## config.mk

```make
export PLATFORM = ihp-sg13g2
export DESIGN_NAME = seg7_scan_driver
export DESIGN_NICKNAME = d
export VERILOG_FILES = /design/src/rtl/seg7_pkg.sv /design/src/rtl/seg7_hex_decode.sv /design/src/rtl/seg7_scan_driver.sv
export SDC_FILE = /design/constraint.sdc
export NUM_CORES = 1
export LEC_CHECK = 0
export ABC_AREA = 1
export BUFFER_PORTS_ARGS = -buffer_cell sg13g2_buf_4
export CORE_MARGIN = 20
export CORE_UTILIZATION = 50
export DETAILED_ROUTE_END_ITERATION = 10
export PLACE_DENSITY = 0.71
export SETUP_SLACK_MARGIN = 0.1
export SKIP_LAST_GASP = 1
export SYNTH_ARGS = -nofsm -noshare
export SYNTH_HDL_FRONTEND = slang
export SYNTH_SLANG_ARGS = --single-unit
```

## constraint.sdc

```tcl
create_clock -name clk -period 1.85 [get_ports clk]
set_input_delay 0 -clock clk [delete_from_list [all_inputs] [get_ports clk]]
set_output_delay 0 -clock clk [all_outputs]
set_load 0.01 [all_outputs]
```

## src/rtl/seg7_pkg.sv

```systemverilog
// Shared constants, scan states and the hex-to-segment encoding for the
// 4-digit common-anode display scanner.
package seg7_pkg;

    localparam int AN_MSB  = 11;
    localparam int AN_LSB  = 8;
    localparam int SEG_MSB = 7;
    localparam int DIGITS  = 4;

    typedef enum logic {
        ST_IDLE = 1'b0,
        ST_SCAN = 1'b1
    } scan_state_e;

    // Active-high {g,f,e,d,c,b,a}
    function automatic logic [6:0] hex7(input logic [3:0] nib);
        logic [6:0] pat;
        case (nib)
            4'h0: pat = 7'h3F;
            4'h1: pat = 7'h06;
            4'h2: pat = 7'h5B;
            4'h3: pat = 7'h4F;
            4'h4: pat = 7'h66;
            4'h5: pat = 7'h6D;
            4'h6: pat = 7'h7D;
            4'h7: pat = 7'h07;
            4'h8: pat = 7'h7F;
            4'h9: pat = 7'h6F;
            4'hA: pat = 7'h77;
            4'hB: pat = 7'h7C;
            4'hC: pat = 7'h39;
            4'hD: pat = 7'h5E;
            4'hE: pat = 7'h79;
            default: pat = 7'h71;
        endcase
        return pat;
    endfunction

endpackage

```

## src/rtl/seg7_hex_decode.sv

```systemverilog
// Combinational nibble to active-high 7-segment pattern; also used by the
// software-visible test mux.
module seg7_hex_decode
    import seg7_pkg::*;
(
    input  logic [3:0] nibble_i,
    output logic [6:0] seg_o
);

    assign seg_o = hex7(nibble_i);

endmodule

```

## src/rtl/seg7_scan_driver.sv

```systemverilog
// Autonomous 4-digit scanner: per-slot anti-ghost guard, PWM brightness and
// tear-free value updates committed only on frame boundaries.
module seg7_scan_driver
    import seg7_pkg::*;
#(
    parameter int SCAN_DIV = 100000,
    parameter int GUARD    = 4
) (
    input  logic        clk,
    input  logic        rst_n,
    input  logic        enable,
    input  logic        load,
    input  logic [15:0] value,
    input  logic [3:0]  dp,
    input  logic [3:0]  blank,
    input  logic [3:0]  duty,
    output logic [11:0] digi,
    output logic        frame_done
);

    localparam int              DIV_W    = (SCAN_DIV > 1) ? $clog2(SCAN_DIV) : 1;
    localparam logic [DIV_W-1:0] DIV_LAST = DIV_W'(SCAN_DIV - 1);
    localparam logic [31:0]     GUARD_W  = 32'(GUARD);
    localparam logic [31:0]     POST_LEN = 32'(SCAN_DIV - GUARD);

    scan_state_e      state_q, state_d;
    logic [DIV_W-1:0] div_q, div_d;
    logic [1:0]       idx_q, idx_d;
    logic [15:0]      stg_value_q, stg_value_d, shd_value_q, shd_value_d;
    logic [3:0]       stg_dp_q, stg_dp_d, shd_dp_q, shd_dp_d;
    logic [3:0]       stg_blank_q, stg_blank_d, shd_blank_q, shd_blank_d;
    logic             pending_q, pending_d;
    logic [11:0]      digi_q, digi_d;
    logic             commit;

    logic [3:0] nibbles [DIGITS];
    logic [6:0] seg_pat;

    for (genvar gi = 0; gi < DIGITS; gi++) begin : g_nib
        assign nibbles[gi] = shd_value_q[gi*4 +: 4];
    end

    seg7_hex_decode u_dec (
        .nibble_i (nibbles[idx_q]),
        .seg_o    (seg_pat)
    );

    always_comb begin
        state_d    = state_q;
        div_d      = div_q;
        idx_d      = idx_q;
        frame_done = 1'b0;
        commit     = 1'b0;
        case (state_q)
            ST_IDLE: begin
                div_d = '0;
                idx_d = '0;
                if (enable) begin
                    state_d = ST_SCAN;
                    commit  = 1'b1;
                end
            end
            default: begin
                if (!enable) begin
                    state_d = ST_IDLE;
                    div_d   = '0;
                    idx_d   = '0;
                end else if (div_q == DIV_LAST) begin
                    div_d = '0;
                    idx_d = idx_q + 2'd1;
                    if (idx_q == 2'd3) begin
                        frame_done = 1'b1;
                        commit     = 1'b1;
                    end
                end else begin
                    div_d = div_q + 1'b1;
                end
            end
        endcase
    end

    // A load landing on the commit cycle bypasses staging straight to shadow.
    always_comb begin
        stg_value_d = stg_value_q;
        stg_dp_d    = stg_dp_q;
        stg_blank_d = stg_blank_q;
        shd_value_d = shd_value_q;
        shd_dp_d    = shd_dp_q;
        shd_blank_d = shd_blank_q;
        pending_d   = pending_q;
        if (load) begin
            stg_value_d = value;
            stg_dp_d    = dp;
            stg_blank_d = blank;
            pending_d   = 1'b1;
        end
        if (commit) begin
            if (load) begin
                shd_value_d = value;
                shd_dp_d    = dp;
                shd_blank_d = blank;
                pending_d   = 1'b0;
            end else if (pending_q) begin
                shd_value_d = stg_value_q;
                shd_dp_d    = stg_dp_q;
                shd_blank_d = stg_blank_q;
                pending_d   = 1'b0;
            end
        end
    end

    logic [31:0] div_ext;
    logic        lit;

    always_comb begin
        div_ext = 32'(div_q);
        lit     = (((div_ext - GUARD_W) << 4) < ((32'(duty) + 32'd1) * POST_LEN));
        digi_d  = 12'hFFF;
        if (state_q == ST_SCAN && enable && div_ext >= GUARD_W && !shd_blank_q[idx_q]) begin
            digi_d[AN_MSB:AN_LSB] = ~(4'b0001 << idx_q);
            if (lit) begin
                digi_d[SEG_MSB:0] = ~{shd_dp_q[idx_q], seg_pat};
            end
        end
    end

    always_ff @(posedge clk) begin
        if (!rst_n) begin
            state_q     <= ST_IDLE;
            div_q       <= '0;
            idx_q       <= '0;
            stg_value_q <= '0;
            stg_dp_q    <= '0;
            stg_blank_q <= '0;
            shd_value_q <= '0;
            shd_dp_q    <= '0;
            shd_blank_q <= '0;
            pending_q   <= 1'b0;
            digi_q      <= 12'hFFF;
        end else begin
            state_q     <= state_d;
            div_q       <= div_d;
            idx_q       <= idx_d;
            stg_value_q <= stg_value_d;
            stg_dp_q    <= stg_dp_d;
            stg_blank_q <= stg_blank_d;
            shd_value_q <= shd_value_d;
            shd_dp_q    <= shd_dp_d;
            shd_blank_q <= shd_blank_d;
            pending_q   <= pending_d;
            digi_q      <= digi_d;
        end
    end

    assign digi = digi_q;

endmodule

```

==> flow_summary.ini, run 1 <==
[yosys]
yosysTopAreaCell = dfrbpq_1
post_synth_num_cell_types = 32
ys_top_cells_by_area = dfrbpq_1 49%, nor2_1 10%, a21oi_1 6.3%
yosysSeqAreaShare_pct = 48.51
netlist_area_mm2 = 0.008181
yosysTopAreaCellShare_pct = 48.51
syn_avg_cell_area_um2 = 13.98
ys_warn_count = 1
synth_flop_cell = dfrbpq_1
yosysMostFrequentCell = nor2_1
syn_inst = 585
synth_common_cells = 117 x nor2_1, 81 x dfrbpq_1, 70 x nand2_1, 68 x inv_1, 57 x a21oi_1
synth-seq-cells = 81

[floorplan]
fp-row-count = 33
start_util_pct = 51.37
core_area_mm2 = 0.01593
die_h_um = 167.9
ios = 45
tap_cells = 0
die_w_um = 167.9
die_area_mm2 = 0.02820

[run_status]
status = finished with violations
violations = fanout limit

[power_and_ir_drop]
power_leakage_nw = 400.0
p_total_w = 0.003856
irDropWorstVdd_mv = 6.001
power_density_mw_per_mm2 = 369.3

[worst_setup_path]
crit_type = reg -> reg
cp-start-kind = register
required_ns = 2.05
end_kind = register
arrival_ns = 1.85
cp_max_fo = 8

[drt]
post-route-drc-count = 0
wl_metal2_um = 7569
dr.pass1.iters = 4
viasPerCell = 5.160
antenna_left = 0
num_vias = 4035
wl_per_cell_um = 17.37
wl_metal3_um = 5500
route.metal4.wl_um = 516
drt-total-wl_um = 13590
drtIter0Drc = 174

[finish]
final_nets = 801
regArea_mm2 = 0.003977
antennaDiodeCount = 0
area_delta_synth_final_pct = 27.63
drive_above_1_share_pct = 14.19
fillers = 816
final_area_mm2 = 0.01044
multi_input_area_mm2 = 0.003596

[cts]
cts_tree = built
clockBufferDepth = 2
cts-htree-levels = 4
clk_pin_slew_ns = 0.03
cts_root_buffer = buf_4
clkSinkCount = 81
numCtsBuffers = 17
clock_latency_ns = 0.33

[placement]
dp_slack_ns = 0.1041
port_buffers = 44
hpwl_um = 10470
dpl_cell_area_mm2 = 0.009379
globalplace.congestion = 0.4952

[min_path]
hp-class = in -> reg

[sta]
rsz0062_at_grt = yes
min_period_ns = 1.651
fin_tns_setup_ns = 0
drv_fanout = 1
tightest_slew_ns = 0.3384
setup_viol = 0
maxSlewViolCount = 0
slew_headroom_pct = 86.50
worst_slack_ns = 0.1993
hold_viol_final = 0
fin_crit_sh_pct = 89.23
fmax_ghz = 0.6058
clock_skew_ns = 0.003869

[flow_run]
maxCapViolCount = 0

[global_route]
grt_pass1_vias = 4052
grt_pass1_wl_um = 23300
grt_use_total_pct = 6.955
grt_max_degree = 17
antenna_found_initial = 0
overflow = 0
-- logic make-up (layout without fill, tap and decap cells) --
family | count (synthesis) | after routing | share of synthesized area, %
buf+inv | 98 | 215 | 7.918
compound gates | 96 | 96 | 11.30
other cells | 1 | 81 | 0.08872
simple gates | 296 | 296 | 29.88
xor+xnor | 13 | 13 | 2.307
flops | 81 | 81 | 48.51
-- per-stage QoR --
stage	util (%)	hold WS [ns]	cells
after floorplan	-	0.08077	665
after global placement	58.89	0.1697	713
after detailed placement	58.89	0.1699	713
after CTS	64.98	0.1668	776
after global routing	65.56	0.2011	782
final	65.56	0.1845	782
-- cell type report --
class | instances | share of cell area, %
flip-flops and latches | 81 | 38.09
multi-input cells | 405 | 34.44
repair buffers | 110 | 13.40
tie cells | 81 | 5.630
inverters | 73 | 3.910
clock buffers | 17 | 3.753
clock inverters | 15 | 0.7819
-- power breakdown --
group | switching, W | total [W] | internal (W)
Sequential | 0.0000123 | 0.00241 | 0.00239
Clock | 0.000478 | 0.00115 | 0.000676
Combinational | 0.000157 | 0.000296 | 0.000139
Total | 0.000647 | 0.00386 | 0.00321
-- worst max-delay path: stages, from the launching register on --
cell      delay [ns]
dfrbpq_2        0.20
nor2_2          0.09
nand2_2         0.07
nor2_2          0.09
inv_2           0.04
nor2_2          0.07
nand2_2         0.07
nor3_2          0.13
nand2_2         0.08
nor2_2          0.09
nand2_2         0.09
o21ai_1         0.13
nand2_2         0.07
a22oi_1         0.08
nand2_1         0.07
nand2_2         0.08
nand3_1         0.08
-- state kept, by name, indices dropped and copies added (netlist names) --
signal	flops
div_q	17
shd_value_q	16
stg_value_q	16
digi	12
shd_blank_q	4
shd_dp_q	4
stg_blank_q	4
stg_dp_q	4
idx_q	2
pending_q	1
state_q	1
-- final timing paths --
kind	start	endpoint	slack, ns	cells after the start
hold reg to reg	div_q[0]$_SDFF_PP0_	div_q[0]$_SDFF_PP0_	0.29	1
setup / recovery	div_q[2]$_SDFF_PP0_	digi[7]$_SDFF_PN1_	0.20	16
hold / removal	duty[1]	digi[5]$_SDFF_PN1_	0.18	7
setup reg to reg	div_q[2]$_SDFF_PP0_	digi[7]$_SDFF_PN1_	0.20	16
-- layer usage --
metal	vias up	share of wire [%]	global-route usage, %
Metal3	86	40	10.04
Metal2	1729	56	18.87
Metal1	2220	-	-
Metal5	-	0	0
Metal4	0	3.8	0
-- repair_timing --
item / 4_1_cts / 5_1_grt
hold endpoints to repair: 48 / 0
setup endpoints to repair: 2 / 34
pin swaps: 1 / 10
setup buffers: 1 / 6
resized for setup: 0 / 13
hold buffers: 30 / 0
-- layout by cell type (no fill, tap or decap), types with 2 or more instances in the layout --
cell type	n
a21o_1	5
nor2_2	12
tiehi	81
a21oi_1	56
buf_8	16
nand2_2	17
nand4_1	2
nor3_2	4
dfrbpq_2	5
a21oi_2	2
a22oi_1	14
xnor2_1	12
buf_4	46
and2_1	2
buf_1	34
inv_2	6
nand3_1	15
inv_1	82
nor2b_1	25
dlygate4sd3_1	30
nor2_1	116
or2_1	2
nand2b_1	2
dfrbpq_1	76
and3_1	5
o21ai_1	18
nor3_1	24
nand2_1	67
No activity file was read; power rests on OpenSTA's default activity.
==> inputs of run 2 (changes only) <==
--- a/config.mk
+++ b/config.mk
@@ -10,6 +10,7 @@
 export CORE_MARGIN = 20
 export CORE_UTILIZATION = 50
 export DETAILED_ROUTE_END_ITERATION = 10
+export MAX_ROUTING_LAYER = Metal4
 export PLACE_DENSITY = 0.71
 export SETUP_SLACK_MARGIN = 0.1
 export SKIP_LAST_GASP = 1
==> run 2 against run 1 <==
The run still ends with fanout limit unresolved. Sequential power about the same. Cell count stayed put. Sequential share of layout area stayed put. Global-route usage rose by 2.7 points. Non-clock buffer count unchanged. Critical path depth did not move. Via count shrank 0.87%. Count of clock-buffer cells in the layout unchanged. Clock power hardly changed. Worst hold slack gained 0.00083 ns. Highest routed layer unchanged. Register-to-register slack barely moved. Routed wire length grew 0.20%.
==> flow_summary.ini, run 2 (synthesized netlist as in run 1, its figures left out) <==
[run_status]
status = finished with violations
violations = fanout limit

[drt]
wl_per_cell_um = 17.41
drtIter0Drc = 178
num_vias = 4000
dr.pass1.iters = 4
post-route-drc-count = 0
drt-total-wl_um = 13610
viasPerCell = 5.115
antenna_left = 0

[sta]
fin_crit_sh_pct = 89.62
slew_headroom_pct = 86.71
hold_viol_final = 0
min_period_ns = 1.658
clock_skew_ns = 0.004219
fmax_ghz = 0.6032
tightest_slew_ns = 0.3333
setup_viol = 0
worst_slack_ns = 0.1921
maxSlewViolCount = 0
fin_tns_setup_ns = 0
rsz0062_at_grt = yes
drv_fanout = 1

[worst_setup_path]
reg2reg_to = digi[7]$_SDFF_PN1_
cp_max_fo = 8
cp-startpoint = div_q[2]$_SDFF_PP0_
arrival_ns = 1.86
crit_type = reg -> reg
end_kind = register
ff2ff_setup_slack_ns = 0.19
cp-start-kind = register
r2r_cells = 16
required_ns = 2.05
crit_end = digi[7]$_SDFF_PN1_
r2r-start = div_q[2]$_SDFF_PP0_

[finish]
largestRegisters = div_q: 17 flops, shd_value_q: 16 flops, stg_value_q: 16 flops
area_delta_synth_final_pct = 27.63
final_common_cell = nor2_1
drive_above_1_share_pct = 14.19
layout.cells.non_filler = 782
top_register = div_q
final_area_mm2 = 0.01044
antennaDiodeCount = 0
layout_common_cells = 116 x nor2_1, 82 x inv_1, 81 x tiehi
final_nets = 801
largest_reg_flops = 17

[floorplan]
start_util_pct = 51.37
die_h_um = 167.9
die_w_um = 167.9
core_area_mm2 = 0.01593
die_area_mm2 = 0.02820
ios = 45
tap_cells = 0
fp-row-count = 33

[global_route]
overflow = 0
grt_pass1_vias = 4076
grt_use_total_pct = 9.672
antenna_found_initial = 0
grt_max_degree = 17
grt_pass1_wl_um = 23360

[flow_run]
maxCapViolCount = 0

[power_and_ir_drop]
p_sw_w = 0.0006476
p_sw_share_pct = 16.79
power_density_mw_per_mm2 = 369.3
p_int_w = 0.003208
share_comb_of_total_power_pct = 7.7
seqPwrFrac_pct = 62.4
power_leakage_nw = 400.0
p_total_w = 0.003856
irDropWorstVdd_mv = 6.010
pwr-share-clk_pct = 29.9

[placement]
dp_slack_ns = 0.1041
dpl_cell_area_mm2 = 0.009379
port_buffers = 44
hpwl_um = 10470
globalplace.congestion = 0.6103
dp.cells = 713

[cts]
clock_latency_ns = 0.33
clk_pin_slew_ns = 0.03
cts_tree = built
cts-htree-levels = 4
numCtsBuffers = 17
cts_root_buffer = buf_4
clkSinkCount = 81
clockBufferDepth = 2

[min_path]
hp-class = in -> reg
==> run 2: cell counts in the layout (fill, tap and decap cells not counted) <==
No cell type changed its count.
==> run 2: cell type report <==
| type | count | area, um2 |
|---|---|---|
| Multi-Input combinational cell | 405 | 3596 |
| Clock buffer | 17 | 391.9 |
| Timing Repair Buffer | 110 | 1399 |
| Fill cell | 816 | 5485 |
| Tie cell | 81 | 587.9 |
| Sequential cell | 81 | 3977 |
| Clock inverter | 15 | 81.65 |
| Inverter | 73 | 408.2 |
==> run 2: per-layer routing <==
layer   wire (um)  track usage [%]  vias up
Metal3       5451            10.02       72
Metal4        278                0        0
Metal5          0                -        -
Metal2       7882            18.88     1710
Metal1          -                -     2218
==> run 2: what timing repair did <==
item,in CTS,in global routing
pin swaps,1,10
gates cloned,0,0
setup buffers,1,6
hold buffers,30,0
gates resized for setup,0,13
endpoints found under the setup margin,2,34
hold endpoints to repair,48,0
==> run 2: stage by stage <==
step	hold WS (ns)	utilization (%)
6_report	0.1853	65.56
5_1_grt	0.2008	65.56
4_1_cts	0.1668	64.98
3_5_place_dp	0.1699	58.89
3_3_place_gp	0.1697	58.89
2_1_floorplan	0.08077	-
==> run 2: worst min-delay path by stage <==
| stage | to | cells after the start | start | slack (ns) |
|---|---|---|---|---|
| after floorplan | frame_done | 2 | enable | 0.08 |
| after global routing | digi[2]$_SDFF_PN1_ | 7 | duty[1] | 0.20 |
| after detailed placement | state_q$_SDFF_PN0_ | 3 | enable | 0.17 |
| after global placement | state_q$_SDFF_PN0_ | 3 | enable | 0.17 |
| after CTS | digi[5]$_SDFF_PN1_ | 7 | duty[1] | 0.17 |
| final | digi[5]$_SDFF_PN1_ | 7 | duty[1] | 0.19 |
==> run 2: power groups by stage <==
stage                     clock network, W  registers, W  logic, W
after floorplan                          0       0.00242  0.000178
after global placement                   0       0.00243  0.000244
after detailed placement                 0       0.00243  0.000250
after CTS                          0.00119       0.00240  0.000292
after global routing               0.00126       0.00241  0.000335
final                              0.00115       0.00241  0.000297
==> run 2: worst max-delay path, stage by stage, from the launching register on <==
cell and delay (ns):
dfrbpq_2 0.20, nor2_2 0.09, nand2_2 0.07, nor2_2 0.09, inv_2 0.04, nor2_2 0.07, nand2_2 0.07, nor3_2 0.13
nand2_2 0.08, nor2_2 0.09, nand2_2 0.09, o21ai_1 0.14, nand2_2 0.07, a22oi_1 0.08, nand2_1 0.07, nand2_2 0.08
nand3_1 0.08
==> inputs of run 3 (changes only) <==
--- a/config.mk
+++ b/config.mk
@@ -11,7 +11,7 @@
 export CORE_UTILIZATION = 50
 export DETAILED_ROUTE_END_ITERATION = 10
 export MAX_ROUTING_LAYER = Metal4
-export PLACE_DENSITY = 0.71
+export PLACE_DENSITY = 0.79
 export SETUP_SLACK_MARGIN = 0.1
 export SKIP_LAST_GASP = 1
 export SYNTH_ARGS = -nofsm -noshare
==> run 3 against run 2 <==
The flow still finishes with violations (fanout limit). Sequential share of layout area decreased by 0.072 points. Worst setup slack lost 0.021 ns. Flip-flop and latch count unchanged. Critical path depth unchanged. Design area hardly changed. Largest power group unchanged. Highest routed layer unchanged.
==> flow_summary.ini, run 3 (synthesized netlist as in run 1, its figures left out) <==
[cts]
clockBufferDepth = 2
clkSinkCount = 81
cts_root_buffer = buf_4
numCtsBuffers = 17
cts_tree = built
clock_latency_ns = 0.34
clk_pin_slew_ns = 0.03
cts-htree-levels = 4

[finish]
largest_reg_flops = 17
final_common_cell = nor2_1
fillers = 834
top_register = div_q
final_nets = 805
layout_common_cells = 116 x nor2_1, 82 x inv_1, 81 x tiehi
multi_input_area_mm2 = 0.003589
regArea_mm2 = 0.003972
drive_above_1_share_pct = 13.49
area_delta_synth_final_pct = 27.70
antennaDiodeCount = 0
largestRegisters = div_q: 17 flops, shd_value_q: 16 flops, stg_value_q: 16 flops

[worst_setup_path]
cp_max_fo = 8
cp-start-kind = register
arrival_ns = 1.88
end_kind = register
crit_type = reg -> reg
required_ns = 2.05

[global_route]
grt_max_degree = 17
antenna_found_initial = 0
grt_use_total_pct = 10.11
grt_pass1_vias = 4067
grt_pass1_wl_um = 24190
overflow = 0

[power_and_ir_drop]
power_leakage_nw = 394.4
irDropWorstVdd_mv = 4.934
power_density_mw_per_mm2 = 369.6

[sta]
fin_crit_sh_pct = 90.77
tightest_slew_ns = 0.2889
fin_tns_setup_ns = 0
rsz0062_at_grt = yes
slew_headroom_pct = 88.48
clock_skew_ns = 0.008662
hold_viol_final = 0
drv_fanout = 1
worst_slack_ns = 0.1707
hold_ws_ns = 0.1715
fmax_ghz = 0.5955
min_period_ns = 1.679
maxSlewViolCount = 0
setup_viol = 0

[floorplan]
die_w_um = 167.9
tap_cells = 0
core_area_mm2 = 0.01593
fp-row-count = 33
start_util_pct = 51.37
ios = 45
die_h_um = 167.9
die_area_mm2 = 0.02820

[run_status]
violations = fanout limit
status = finished with violations

[min_path]
hp-class = in -> reg

[placement]
hpwl_um = 11130
port_buffers = 44
globalplace.congestion = 0.6131
dp_slack_ns = 0.1275

[drt]
drtIter0Drc = 251
num_vias = 4082
antenna_left = 0
dr.pass1.iters = 4
drt-total-wl_um = 14550
wl_per_cell_um = 18.51
viasPerCell = 5.193
post-route-drc-count = 0

[flow_run]
maxCapViolCount = 0
run 3: cell count changes in the layout (fill, tap and decap cells not counted), sizes merged:
| cell | change |
|---|---|
| dlygate4sd3 | -1 |
| buf | +5 |
run 3: critical path: stages (launching register included):
cell and delay [ns]:
dfrbpq_2 0.19, nor2_2 0.09, nand2_2 0.07, nor2_2 0.08
inv_2 0.04, nor2_2 0.06, nand2_2 0.08, nor3_2 0.12
nand2_2 0.09, nor2_2 0.09, nand2_2 0.08, o21ai_1 0.12
nand2_2 0.08, a22oi_1 0.10, nand2_2 0.08, nand2_2 0.08
nand3_1 0.09
run 3: final cells by class:
class | instances | share of cell area, %
clock buffer | 17 | 3.751
clock inverter | 15 | 0.7815
inverter | 73 | 3.908
multi-input combinational | 405 | 34.35
sequential | 81 | 38.02
tie | 81 | 5.627
timing repair buffer | 114 | 13.56
run 3: metal layers:
layer,GRT usage [%],up-vias,wire (um)
Metal5,-,-,0
Metal3,9.765,87,5542
Metal4,0.1455,0,509
Metal1,-,2228,-
Metal2,20.51,1767,8496
run 3: worst paths after layout:
kind                                             startpoint                          end  slack, ns  depth (start not counted)
worst min register to register  shd_blank_q[2]$_SDFFE_PN0P_  shd_blank_q[2]$_SDFFE_PN0P_       0.30                          2
worst max register to register          div_q[3]$_SDFF_PP0_           digi[4]$_SDFF_PN1_       0.17                         16
worst min-delay path                                duty[1]           digi[0]$_SDFF_PN1_       0.17                          7
worst max-delay path                    div_q[3]$_SDFF_PP0_           digi[4]$_SDFF_PN1_       0.17                         16
run 3: through the flow:
| stage | util, % | std cells | total power, W | cell area [um2] |
|---|---|---|---|---|
| after floorplan | - | 665 | 0.002603 | 8762 |
| final | 65.60 | 786 | 0.003861 | 10450 |
| after detailed placement | 58.87 | 713 | 0.002682 | 9377 |
| after global placement | 58.87 | 713 | 0.002671 | 9377 |
| after CTS | 64.82 | 774 | 0.003888 | 10320 |
| after global routing | 65.60 | 786 | 0.004001 | 10450 |
run 3: power breakdown:
part | total [W] | switching [W] | internal [W]
registers | 0.00241 | 0.0000129 | 0.00239
clock network | 0.00116 | 0.000479 | 0.000676
logic | 0.000299 | 0.000163 | 0.000136
total | 0.00386 | 0.000655 | 0.00321
run 3: repair_timing:
| action | CTS | global route |
|---|---|---|
| resized for setup | 0 | 9 |
| hold buffers | 29 | 0 |
| setup buffers | 0 | 12 |
| endpoints found under the hold margin | 49 | 0 |
| setup endpoints to repair | 0 | 37 |
